==> config.mk <==
export PLATFORM = ihp-sg13g2
export DESIGN_NAME = if_stage
export DESIGN_NICKNAME = d
export VERILOG_FILES = /design/src/rtl/cpu_pkg.sv /design/src/rtl/fetch_fifo.sv /design/src/rtl/if_stage.sv
export SDC_FILE = /design/constraint.sdc
export NUM_CORES = 1
export LEC_CHECK = 0
export ABC_CLOCK_PERIOD_IN_PS = 2600
export BUFFER_PORTS_ARGS = -buffer_cell sg13g2_buf_2
export CORE_MARGIN = 20
export CORE_UTILIZATION = 57
export CTS_CLUSTER_DIAMETER = 60
export DETAILED_ROUTE_END_ITERATION = 10
export PLACE_DENSITY = 0.82
export SYNTH_ARGS = -nofsm -noshare
export SYNTH_HDL_FRONTEND = slang
export SYNTH_SLANG_ARGS = --single-unit
==> constraint.sdc <==
create_clock -name clk -period 2.6 [get_ports clk]
set_clock_uncertainty 0.05 [all_clocks]
set_input_delay 0.13 -clock clk [delete_from_list [all_inputs] [get_ports clk]]
set_output_delay 0.13 -clock clk [all_outputs]
set_load 0.005 [all_outputs]
==> src/rtl/cpu_pkg.sv <==
// Shared CPU definitions: PC-select codes (also decoded by Control_Unit),
// fetch-stage state encoding and the fetch queue entry layout.
package cpu_pkg;

  localparam logic [1:0] PCSEL_SEQ = 2'b00;
  localparam logic [1:0] PCSEL_BR  = 2'b01;
  localparam logic [1:0] PCSEL_REG = 2'b10;
  localparam logic [1:0] PCSEL_J   = 2'b11;

  localparam logic [1:0] IF_IDLE = 2'b00;
  localparam logic [1:0] IF_WAIT = 2'b01;
  localparam logic [1:0] IF_DROP = 2'b10;

  localparam logic [31:0] RESET_PC_DEFAULT = 32'h0000_0000;

  typedef struct packed {
    logic [31:0] inst;
    logic [31:0] pc4;
  } fetch_entry_t;

endpackage

==> src/rtl/fetch_fifo.sv <==
// Circular fetch queue with a registered head entry; flush empties it in one
// cycle while the head register keeps showing the last entry.
module fetch_fifo
  import cpu_pkg::*;
#(
  parameter int DEPTH = 2
) (
  input  logic                   clk,
  input  logic                   clr,
  input  logic                   push,
  input  fetch_entry_t           push_data,
  input  logic                   pop,
  input  logic                   flush,
  output logic [$clog2(DEPTH):0] count,
  output logic                   head_valid,
  output fetch_entry_t           head
);

  localparam int AW = $clog2(DEPTH);
  localparam int CW = AW + 1;

  fetch_entry_t   mem [DEPTH];
  logic [AW-1:0]  rd_ptr;
  logic [AW-1:0]  wr_ptr;
  logic [AW-1:0]  rd_next;
  logic [CW-1:0]  cnt_pop;
  logic           wr_en;
  fetch_entry_t   head_n;

  assign wr_en      = push & ~flush;
  assign cnt_pop    = count - CW'(pop);
  assign rd_next    = rd_ptr + AW'(pop);
  assign head_valid = (count != '0);

  // Next head: the surviving entry after the pop, else the incoming word.
  always_comb begin
    head_n = head;
    if (cnt_pop != '0) head_n = mem[rd_next];
    else if (wr_en)    head_n = push_data;
  end

  always_ff @(posedge clk) begin
    if (wr_en) mem[wr_ptr] <= push_data;
  end

  always_ff @(posedge clk or posedge clr) begin
    if (clr) begin
      rd_ptr <= '0;
      wr_ptr <= '0;
      count  <= '0;
      head   <= '0;
    end else if (flush) begin
      rd_ptr <= '0;
      wr_ptr <= '0;
      count  <= '0;
    end else begin
      rd_ptr <= rd_next;
      if (wr_en) wr_ptr <= wr_ptr + AW'(1);
      count  <= cnt_pop + CW'(wr_en);
      head   <= head_n;
    end
  end

endmodule

==> src/rtl/if_stage.sv <==
// Instruction-fetch stage: PC register, single-outstanding imem fetch, fetch queue to decode.
// Optional IF_STAT_EN adds stat_fetch/stat_flush counters.
module if_stage
  import cpu_pkg::*;
#(
  parameter logic [31:0] RESET_PC = RESET_PC_DEFAULT,
  parameter int          DEPTH    = 2
) (
  input  logic        clk,
  input  logic        clr,
  input  logic        redirect,
  input  logic [1:0]  pcsource,
  input  logic [31:0] bpc,
  input  logic [31:0] jpc,
  input  logic [31:0] rpc,
  output logic        imem_req,
  output logic [31:0] imem_addr,
  input  logic        imem_rvalid,
  input  logic [31:0] imem_rdata,
  output logic        id_valid,
  input  logic        id_ready,
  output logic [31:0] id_inst,
  output logic [31:0] id_pc4,
  output logic [1:0]  dbg_state
`ifdef IF_STAT_EN
  ,
  output logic [31:0] stat_fetch,
  output logic [31:0] stat_flush
`endif
);

  localparam int CW = $clog2(DEPTH) + 1;

  logic [1:0]    state, state_n;
  logic [31:0]   pc, pc_n, pc_plus4, target;
  logic [CW-1:0] count, occ_after_pop;
  logic          pop, push, space_idle, space_wait;
  fetch_entry_t  head, push_entry;

  // Handshakes: decode takes the head when id_valid & id_ready at a clock edge;
  // imem_req/imem_addr hold until the single imem_rvalid cycle that answers them.
  assign pop           = id_valid & id_ready & ~redirect;
  assign push          = (state == IF_WAIT) & imem_rvalid & ~redirect;
  assign pc_plus4      = pc + 32'd4;
  assign occ_after_pop = count - CW'(pop);
  assign space_idle    = occ_after_pop < CW'(DEPTH);
  assign space_wait    = (occ_after_pop + CW'(1)) < CW'(DEPTH);
  assign push_entry    = '{inst: imem_rdata, pc4: pc_plus4};

  // A sequential redirect skips past the flushed head.
  always_comb begin
    target = pc;
    case (pcsource)
      PCSEL_SEQ: target = id_valid ? id_pc4 : pc;
      PCSEL_BR:  target = bpc;
      PCSEL_REG: target = rpc;
      PCSEL_J:   target = jpc;
      default:   target = pc;
    endcase
  end

  always_comb begin
    state_n = state;
    pc_n    = pc;
    case (state)
      IF_IDLE: begin
        if (redirect)        pc_n    = target;
        else if (space_idle) state_n = IF_WAIT;
      end
      IF_WAIT: begin
        if (redirect) begin
          pc_n    = target;
          state_n = imem_rvalid ? IF_IDLE : IF_DROP;
        end else if (imem_rvalid) begin
          pc_n    = pc_plus4;
          state_n = space_wait ? IF_WAIT : IF_IDLE;
        end
      end
      IF_DROP: begin
        if (redirect)    pc_n    = target;
        if (imem_rvalid) state_n = IF_IDLE;
      end
      default: state_n = IF_IDLE;
    endcase
  end

  always_ff @(posedge clk or posedge clr) begin
    if (clr) begin
      state <= IF_IDLE;
      pc    <= RESET_PC;
    end else begin
      state <= state_n;
      pc    <= pc_n;
    end
  end

  fetch_fifo #(.DEPTH(DEPTH)) u_fifo (
    .clk        (clk),
    .clr        (clr),
    .push       (push),
    .push_data  (push_entry),
    .pop        (pop),
    .flush      (redirect),
    .count      (count),
    .head_valid (id_valid),
    .head       (head)
  );

  assign imem_req  = (state == IF_WAIT);
  assign imem_addr = pc;
  assign id_inst   = head.inst;
  assign id_pc4    = head.pc4;
  assign dbg_state = state;

`ifdef IF_STAT_EN
  always_ff @(posedge clk or posedge clr) begin
    if (clr) begin
      stat_fetch <= '0;
      stat_flush <= '0;
    end else begin
      stat_fetch <= stat_fetch + 32'(push);
      stat_flush <= stat_flush + 32'(redirect);
    end
  end
`endif

endmodule

==> results of run 1 <==
[flip-flops by register name, summed over array words and instances (netlist names)]
name,flops
dbg_state,2
imem_addr,32
u_fifo.count,2
u_fifo.head,64
u_fifo.mem,128
u_fifo.rd_ptr,1
u_fifo.wr_ptr,1
[per-stage QoR]
stage / cell area (sq um) / setup slack [ns] / hold WS, ns / util / cells
3_3_place_gp: 26400 / 0.768 / 0.219 / 0.664 / 1698
2_1_floorplan: 24300 / 0.457 / 0.136 / - / 1435
4_1_cts: 28600 / 0.660 / 0.00167 / 0.720 / 1776
5_1_grt: 28600 / 0.501 / 0.00176 / 0.720 / 1777
3_5_place_dp: 26400 / 0.695 / 0.225 / 0.664 / 1698
6_report: 28600 / 0.630 / 0.0200 / 0.720 / 1777
[power by group]
part / switching, uW / internal (uW)
registers: 540 / 6230
logic: 1010 / 979
clock network: 1070 / 2110
[worst paths after layout]
check                                   from                end  slack (ns)
max                             dbg_state[0]  u_fifo.mem[0][34]        0.63
min                            imem_rdata[8]  u_fifo.mem[0][40]        0.02
max reg2reg                     dbg_state[0]  u_fifo.mem[0][34]        0.63
min reg2reg                u_fifo.mem[1][13]  u_fifo.mem[1][13]        0.23
max in group asynchronous                clr      imem_addr[24]        1.57
min in group asynchronous                clr    u_fifo.head[62]        0.14
[cell type report]
type,instances,area share
Sequential cell,230,0.394
Multi-Input combinational cell,896,0.369
Timing Repair Buffer,443,0.137
Clock buffer,43,0.0598
Tie cell,128,0.0325
Inverter,31,0.00596
Clock inverter,6,0.00152
[cell usage after synthesis]
master / n
nand2b_1: 7
nor3_2: 1
mux2_1: 103
a21o_1: 22
buf_8: 7
nand3_1: 59
a21oi_1: 44
nand3b_1: 11
nor4_2: 6
and2_1: 22
inv_2: 1
nor2b_1: 2
buf_4: 15
nand4_1: 27
and3_1: 44
nor3_1: 13
buf_2: 53
nand2_1: 147
o21ai_1: 191
xor2_1: 8
mux4_1: 30
dfrbpq_1: 230
buf_1: 75
a22oi_1: 11
a221oi_1: 51
or3_1: 5
nor4_1: 16
or4_1: 6
tiehi: 1
xnor2_1: 19
and4_1: 7
or2_1: 4
inv_1: 30
nor2_1: 40
[worst max-delay path, stage by stage (launching register included)]
cell and delay [ns]:
dfrbpq_1 0.20, buf_1 0.18, inv_1 0.14, nor4_2 0.26
nand2b_1 0.26, buf_1 0.20, buf_2 0.16, buf_1 0.21
mux2_1 0.19
[logic make-up (layout without fill, tap and decap cells)]
logic type      after synthesis  in the layout  share of synthesized area
buf+inv                     181            523                     0.0674
compound gates              319            319                      0.140
xor+xnor                     27             27                     0.0167
simple gates                417            417                      0.166
flops                       230            230                      0.481
mux                         133            133                      0.129
other cells                   1            128                   0.000310
[cell usage in the layout (no fill, tap or decap), types with 4 or more instances in the layout]
cell and count:
mux4_1 30, and4_1 7, and3_1 44, a22oi_1 11, a21o_1 22, xnor2_1 19, nor2_1 40, xor2_1 8
or2_1 4, buf_8 11, a21oi_1 44, nor4_2 6, buf_2 239, nand4_1 27, dlygate4sd3_1 30, and2_1 22
buf_1 173, o21ai_1 191, buf_16 32, nand2b_1 7, nor3_1 13, or3_1 5, or4_1 6, inv_1 32
inv_2 4, mux2_1 103, nand3_1 59, nand2_1 147, nor4_1 16, nand3b_1 11, a221oi_1 51, dfrbpq_1 230
tiehi 128
[routing by layer]
| metal | track usage | wire (um) | up-vias |
|---|---|---|---|
| Metal3 | 0.204 | 26200 | 546 |
| Metal4 | 0.00913 | 3310 | 43 |
| Metal1 | - | - | 5737 |
| Metal5 | 0.00248 | 481 | - |
| Metal2 | 0.290 | 26700 | 5389 |
[what timing repair did]
action	in CTS	in global routing
resized for setup	0	0
hold buffers	29	1
endpoints found under the hold margin	49	2
setup buffers	0	0
==> flow_summary.rst, run 1 <==
.. list-table::
   :header-rows: 1

   * - Metric
     - Value
   * - Leftover overflow at the end of global routing
     - 0
   * - Total area of multi-input combinational cells
     - ~11,000 sq um
   * - Overall power
     - roughly 12,000 uW
   * - Wire length per cell after detailed routing
     - 31.9 um
   * - Post-synthesis instance area
     - between 20,000 and 25,000 sq um
   * - Synthesized area per cell
     - around 18 sq um
   * - Max-cap violations
     - 0
   * - Critical path startpoint category
     - flip-flop
   * - Half-perimeter wire length of the detailed placement result
     - 44,400 um
   * - Final routed DRC violation total
     - 0
   * - Sequential cell area
     - approximately 11,000 sq um
   * - Yosys warns
     - 1
   * - Clock insertion delay at the later pin of the skew report
     - ~0.30 ns
   * - Number of antenna violations at the first check in global routing
     - 0
   * - Core area
     - between 30,000 and 40,000 sq um
   * - Pin count of the biggest net entering global routing
     - 9
   * - Final setup violating endpoints
     - 0
   * - Clock Pin Slew Worst Setup and Hold Paths
     - 0.02 ns
   * - Total power per unit cell area
     - around 420 nW/um^2
   * - Final layout net count
     - roughly 1,900
   * - Area of the die
     - slightly below 60,000 sq um
   * - GRT Overall Usage
     - 0.124
   * - Site row count
     - between 50 and 60
   * - Cell count after synthesis
     - 1,308
   * - Largest voltage drop on the vdd net
     - roughly 11 mV
   * - Unrepaired setup endpoints after global routing
     - no
   * - Worst Path Required
     - ~2.7 ns
   * - Clock buffer count from CTS
     - 40
   * - Share of the clock period used by the worst path
     - 0.758
   * - First-pass GRT wire length
     - 85,700 um
   * - Number of tap instances
     - 0
   * - Flip-flop and latch count after synthesis
     - 230
   * - Worst Max-Slew Pin Slew
     - about 0.52 ns
   * - Slew headroom
     - 0.791
   * - Growth of design area from synthesis to finish
     - 22.2%
   * - Kind of end point of the critical path
     - flip-flop
   * - Minimum period implied by the final worst setup slack
     - 1.97 ns
   * - DRT Wirelength
     - 56,700 um
   * - Clock root buffer
     - buf_8
   * - Classification of the worst-slack hold path
     - input pin to flip-flop
   * - Fmax
     - a little over 0.5 GHz
   * - Vert. Die Dim
     - between 200 and 250 um
   * - Fillers
     - around 1,700
   * - Hold Vio Cnt, Final
     - 0
   * - Static power due to leakage
     - ~0.91 uW
   * - Critical path class
     - flip-flop to flip-flop
   * - Fraction of the yosys area taken by sequential cells
     - 0.481
   * - Via count of the first global-routing pass
     - ~12,000
   * - Cell types with the largest area share after synthesis
     - dfrbpq_1 48%, mux2_1 8.0%, o21ai_1 7.4%
   * - Library cells used by synthesis
     - 34
   * - Weighted congestion at the end of routability-driven global placement
     - approximately 0.55
   * - Count of antenna-violating nets left after detailed routing
     - 0
   * - Post-Route Setup TNS
     - 0 ns
   * - DR vias/cell
     - ~6.6
   * - CTS sink count
     - 230
   * - Biggest fanout along the worst timing path
     - 8
   * - Biggest area consumer among synthesized cells
     - dfrbpq_1
   * - Number of cells on the worst hold path
     - 2
   * - Length of the first detailed-routing pass in iterations
     - 6
   * - Fraction of final layout cells sized beyond drive strength 1
     - 0.166
   * - Fraction of post-synthesis cell area in the top cell type by area
     - 0.481
   * - Count of pins over their slew limit
     - 0
   * - TritonCTS clock tree
     - built
   * - Status
     - finished, final reports clean
   * - IO buf count
     - roughly 230
   * - Antenna Cells
     - 0
   * - Longest Clk Path Bufs
     - 3
   * - H-tree level count
     - 3
   * - Starting DRC count in detailed routing
     - just under 900
   * - Max-fanout violation count
     - 0
   * - Die Wd
     - between 200 and 250 um
   * - CP arrival
     - ~2.1 ns
   * - Effective utilization at floorplan
     - 0.590
   * - Number of vias in the routed layout
     - between 10,000 and 15,000
   * - Number of ports placed on the die boundary
     - 235
   * - Depth of the worst register-to-register path
     - 8
No activity file was read; power rests on OpenSTA's default activity.
==> run 2: changes to the inputs <==
Settings changed: ABC_CLOCK_PERIOD_IN_PS 2600 to 1900.
Clock period 2.6 ns to 1.9 ns, I/O delays scaled along.
==> flow_summary.rst, run 2 (synthesized netlist as in run 1, its figures left out) <==
.. list-table::
   :header-rows: 1

   * - Metric
     - Value
   * - Largest voltage drop on the vdd net
     - 9.15 mV
   * - Fmax
     - ~0.55 GHz
   * - Final setup violating endpoints
     - 0
   * - Total power per unit cell area
     - about 560 nW/um^2
   * - Fillers
     - 1,697
   * - Effective utilization at floorplan
     - 0.590
   * - Share of the clock period used by the worst path
     - 0.958
   * - Total area of multi-input combinational cells
     - between 10,000 and 15,000 sq um
   * - Max-fanout violation count
     - 0
   * - Count of antenna-violating nets left after detailed routing
     - 0
   * - Via count of the first global-routing pass
     - 12,000
   * - Half-perimeter wire length of the detailed placement result
     - 45,200 um
   * - Pin count of the biggest net entering global routing
     - 9
   * - Starting DRC count in detailed routing
     - approximately 1,100
   * - Count of pins over their slew limit
     - 0
   * - Vert. Die Dim
     - about 240 um
   * - Longest Clk Path Bufs
     - 3
   * - Post-route design area
     - about 29,000 sq um
   * - Metal4 track demand over resource in global routing
     - 0.00579
   * - Final routed DRC violation total
     - 0
   * - Clock Pin Slew Worst Setup and Hold Paths
     - 0.02 ns
   * - Delay-heaviest family, CP
     - simple AND/OR/NAND/NOR gates
   * - First-pass GRT wire length
     - around 87,000 um
   * - Placed standard-cell area
     - between 20,000 and 30,000 sq um
   * - H-tree level count
     - 3
   * - Number of flip-flops in the largest register
     - ~130
   * - Highest-utilization routing layer at the global route stage
     - Metal2
   * - Register ranked first by flip-flop count
     - u_fifo.mem
   * - Sequential cell area
     - between 10,000 and 15,000 sq um
   * - Worst Max-Slew Pin Slew
     - around 0.44 ns
   * - Number of ports placed on the die boundary
     - 235
   * - Register-to-register setup slack
     - 0.08 ns
   * - Worst path slowest cell
     - nand3_1
   * - Count of placed standard cells including taps
     - 1,740
   * - Minimum period implied by the final worst setup slack
     - around 1.8 ns
   * - Post-layout utilization of the core
     - 0.733
   * - DRT Wirelength
     - slightly below 60,000 um
   * - Clock insertion delay at the later pin of the skew report
     - 0.30 ns
   * - Antenna Cells
     - 0
   * - CP arrival
     - just under 2 ns
   * - CTS sink count
     - 230
   * - Clock buffer count from CTS
     - 40
   * - Worst Path Required
     - 2.01 ns
   * - Metal3 Resource Use GR
     - 0.207
   * - Critical path class
     - flip-flop to flip-flop
   * - Status
     - finished, final reports clean
   * - TritonCTS clock tree
     - built
   * - Length of the first detailed-routing pass in iterations
     - 5
   * - WHS Endpoint
     - dbg_state[0]
   * - Biggest fanout along the worst timing path
     - 7
   * - Wire length per cell after detailed routing
     - between 30 and 40 um
   * - Critical path startpoint category
     - flip-flop
   * - Max-cap violations
     - 0
   * - Die Wd
     - between 200 and 250 um
   * - Number of antenna violations at the first check in global routing
     - 0
   * - Clock root buffer
     - buf_8
   * - GRT Overall Usage
     - 0.127
   * - Site row count
     - 52
   * - Worst Min Path Start
     - id_ready
   * - DR vias/cell
     - between 6 and 7
   * - Depth of the worst register-to-register path
     - 6
   * - Worst reg2reg path startpoint
     - imem_addr[7]
   * - Hold Vio Cnt, Final
     - 0
   * - Sum of buffers and inverters on the critical path
     - 1
   * - Most common library cell in the layout ignoring fill and taps
     - buf_2
   * - Global Route Metal2 Usage
     - 0.307
   * - Post-Route Setup TNS
     - 0 ns
   * - Classification of the worst-slack hold path
     - input pin to flip-flop
   * - Overall power
     - roughly 16,000 uW
   * - Leftover overflow at the end of global routing
     - 0
   * - Worst reg2reg endpoint
     - u_fifo.head[14]
   * - Core area
     - just under 40,000 sq um
   * - Growth of design area from synthesis to finish
     - 24.3%
   * - Area of the die
     - just under 60,000 sq um
   * - Kind of end point of the critical path
     - flip-flop
   * - Slew headroom
     - 0.823
   * - Unrepaired setup endpoints after global routing
     - no
   * - Number of vias in the routed layout
     - about 12,000
   * - Number of tap instances
     - 0
   * - Static power due to leakage
     - ~0.9 uW
   * - Number of gates given a new drive strength after cts
     - 0
   * - Critical-path cell list
     - nand3_1, buf_1, nor4_2, xor2_1, a221oi_1, o21ai_1
   * - Count of non-filler cells in the finished layout
     - between 1,500 and 2,000
   * - IO buf count
     - 234
   * - Number of cells on the worst hold path
     - 3
   * - Most used cells in the layout excluding fill and tap cells
     - 251 x buf_2, 230 x dfrbpq_1, 198 x buf_1
   * - Critical path's largest stage delay
     - about 0.31 ns
   * - Final layout net count
     - roughly 2,000
   * - Weighted congestion at the end of routability-driven global placement
     - 0.560
   * - Fraction of final layout cells sized beyond drive strength 1
     - 0.172
[run 2: cell types whose count changed in the layout (fill, tap and decap cells not counted), sizes merged]
cell         delta
dlygate4sd3     +6
buf            +43
[run 2: what timing repair did]
action / CTS / global route
setup buffers: 0 / 2
hold endpoints to repair: 83 / 0
hold buffers: 36 / 0
endpoints found under the setup margin: 0 / 2
[run 2: worst max path at each step]
| stage | from | endpoint | slack [ns] | depth (start not counted) |
|---|---|---|---|---|
| after global routing | imem_addr[7] | u_fifo.head[14] | 0.02 | 6 |
| after floorplan | imem_addr[4] | u_fifo.head[24] | 0.54 | 8 |
| after CTS | imem_addr[15] | u_fifo.mem[0][23] | 0.10 | 7 |
| after global placement | imem_addr[3] | u_fifo.mem[1][26] | 0.22 | 7 |
| after detailed placement | imem_addr[7] | u_fifo.head[14] | 0.16 | 6 |
| final | imem_addr[7] | u_fifo.head[14] | 0.08 | 6 |
[run 2: cell type report]
class | count | area share
sequential | 230 | 0.387
multi-input combinational | 896 | 0.363
clock buffer | 42 | 0.0580
timing repair buffer | 493 | 0.152
clock inverter | 6 | 0.00150
inverter | 31 | 0.00592
tie | 128 | 0.0319
[run 2: per-layer routing]
layer	routed length, um	up-vias	part of all wire
Metal5	100	-	0.0017
Metal4	3800	15	0.065
Metal3	27100	622	0.46
Metal2	27500	5577	0.47
Metal1	-	5840	-
[run 2: report_power, final]
group | total, uW | internal (uW) | switching (uW)
clock network | 4350 | 2840 | 1510
logic | 2770 | 1370 | 1400
registers | 9250 | 8530 | 722
total | 16400 | 12700 | 3630
[run 2: tightest hold or removal path, delay by kind of cell]
| family | cells | cell delay, ns |
|---|---|---|
| AOI/OAI and AO/OA | 2 | 0.15 |
| buffers and inverters | 1 | 0.10 |
[run 2: through the flow]
step	setup slack, ns	hold WS [ns]
2_1_floorplan	0.539	0.101
3_3_place_gp	0.215	0.185
3_5_place_dp	0.155	0.190
4_1_cts	0.105	0.00526
5_1_grt	0.0164	0.0132
6_report	0.0805	0.0407
==> run 3: changes to the inputs <==
Settings changed: CORE_UTILIZATION 57 to 55, PLACE_DENSITY 0.82 to 0.8, RECOVER_POWER from default to 25.
==> flow_summary.rst, run 3 (synthesized netlist as in run 1, its figures left out) <==
.. list-table::
   :header-rows: 1

   * - Metric
     - Value
   * - Status
     - finished, final reports clean
   * - Final routed DRC violation total
     - 0
   * - Largest voltage drop on the vdd net
     - ~28 mV
   * - Metal4 Routed Length
     - 3170 um
   * - Max-fanout violation count
     - 0
   * - Via count of the first global-routing pass
     - between 10,000 and 15,000
   * - Most common library cell in the layout ignoring fill and taps
     - buf_1
   * - Clock insertion delay at the later pin of the skew report
     - about 0.29 ns
   * - Length of the first detailed-routing pass in iterations
     - 5
   * - Number of vias in the routed layout
     - about 12,000
   * - IO buf count
     - 234
   * - Leftover overflow at the end of global routing
     - 0
   * - CP arrival
     - between 1.5 and 2 ns
   * - Count of pins over their slew limit
     - 0
   * - Antenna Cells
     - 0
   * - First-pass GRT wire length
     - 87,600 um
   * - Biggest fanout along the worst timing path
     - 8
   * - Number of antenna violations at the first check in global routing
     - 0
   * - Fmax
     - 0.559 GHz
   * - Most used cells in the layout excluding fill and tap cells
     - 280 x buf_1, 230 x dfrbpq_1, 191 x o21ai_1
   * - Post-Route Setup TNS
     - 0 ns
   * - Overall power
     - ~16,000 uW
   * - H-tree level count
     - 3
   * - Clock root buffer
     - buf_8
   * - Unrepaired setup endpoints after global routing
     - no
   * - Fraction of final layout cells sized beyond drive strength 1
     - 0.122
   * - Depth of the worst register-to-register path
     - 7
   * - Critical path startpoint category
     - flip-flop
   * - Worst Path Required
     - roughly 2.0 ns
   * - Number of ports placed on the die boundary
     - approximately 240
   * - Metal2 wire length
     - between 20,000 and 30,000 um
   * - Final setup violating endpoints
     - 0
   * - Max-cap violations
     - 0
   * - Final layout net count
     - 1,948
   * - Clock buffer count from CTS
     - 39
   * - Worst Max-Slew Pin Slew
     - between 0.4 and 0.5 ns
   * - Minimum period implied by the final worst setup slack
     - 1.79 ns
   * - Routed Metal3 length
     - 27,100 um
   * - Static power due to leakage
     - between 0.9 and 1 uW
   * - Core area
     - approximately 41,000 sq um
   * - Total power per unit cell area
     - ~560 nW/um^2
   * - Post-CTS repair timing setup buffer count
     - 0
   * - Half-perimeter wire length of the detailed placement result
     - 45,600 um
   * - Classification of the worst-slack hold path
     - input pin to flip-flop
   * - Effective utilization at floorplan
     - 0.568
   * - Weighted congestion at the end of routability-driven global placement
     - 0.591
   * - DR vias/cell
     - about 6.6
   * - Critical path class
     - flip-flop to flip-flop
   * - Fillers
     - about 1,900
   * - Pin count of the biggest net entering global routing
     - 9
   * - Register ranked first by flip-flop count
     - u_fifo.mem
   * - Hold Vio Cnt, Final
     - 0
   * - Wire length per cell after detailed routing
     - 31.9 um
   * - Register-to-register setup slack
     - 0.11 ns
   * - Clock Pin Slew Worst Setup and Hold Paths
     - 0.03 ns
   * - Number of flip-flops in the largest register
     - between 100 and 150
   * - Share of the clock period used by the worst path
     - 0.941
   * - Number of cells on the worst hold path
     - 3
   * - DRT Wirelength
     - a little under 60,000 um
   * - Count of antenna-violating nets left after detailed routing
     - 0
   * - Kind of end point of the critical path
     - flip-flop
   * - TritonCTS clock tree
     - built
   * - Number of tap instances
     - 0
   * - Worst hold margin
     - around 0.030 ns
   * - GRT Overall Usage
     - 0.122
   * - Die Wd
     - between 200 and 250 um
   * - Site row count
     - 53
   * - Longest Clk Path Bufs
     - 3
   * - Slew headroom
     - 0.820
   * - Growth of design area from synthesis to finish
     - 23.3%
   * - Vert. Die Dim
     - around 250 um
   * - Starting DRC count in detailed routing
     - between 700 and 800
   * - CTS sink count
     - 230
   * - Area of the die
     - approximately 61,000 sq um
   * - Number of gates given a new drive strength after cts
     - 0
[run 3: cell type report]
cell class | instances | area [sq um] | area share
Clock buffer | 41 | 1660 | 0.0576
Sequential cell | 230 | 11300 | 0.390
Inverter | 31 | 171 | 0.00591
Tie cell | 128 | 929 | 0.0322
Timing Repair Buffer | 487 | 4230 | 0.147
Clock inverter | 8 | 47.2 | 0.00163
Multi-Input combinational cell | 896 | 10600 | 0.366
[run 3: metal layers]
layer	vias to the layer above	share of wire	GRT usage
Metal1	5826	-	-
Metal2	5562	0.47	0.291
Metal3	558	0.47	0.203
Metal4	28	0.055	0.00456
Metal5	-	0.0048	0.00102
[run 3: path summary, 6_finish.rpt]
path | from | end
worst max register to register | imem_addr[3] | u_fifo.mem[0][19]
max in group asynchronous | clr | u_fifo.head[37]
worst min-delay path | id_ready | dbg_state[0]
worst min register to register | u_fifo.head[54] | u_fifo.head[54]
min in group asynchronous | clr | imem_addr[8]
worst max-delay path | imem_addr[3] | u_fifo.mem[0][19]
[run 3: critical path, cell delays in order, from the launching register on]
cell and delay [ns]:
dfrbpq_1 0.26, nand4_1 0.30, buf_1 0.19, nor3_2 0.25
buf_2 0.20, nand4_1 0.17, and2_1 0.14, o21ai_1 0.10
[run 3: repair_timing]
item | in CTS | in global routing
endpoints found under the setup margin | 0 | 0
endpoints found under the hold margin | 81 | 2
hold buffers | 34 | 1
[run 3: where the power goes]
group          switching (uW)  total, uW  internal, uW
logic                    1410       2690          1280
clock network            1480       4290          2800
registers                 692       9220          8520
[run 3: metrics by stage]
stage          instances  setup WS (ns)  utilization  instance area, sq um
2_1_floorplan       1435          0.539            -                 24300
3_3_place_gp        1737          0.187        0.648                 26700
3_5_place_dp        1737          0.173        0.648                 26700
4_1_cts             1820          0.158        0.703                 29000
5_1_grt             1821         0.0132        0.700                 28900
6_report            1821          0.112        0.700                 28900
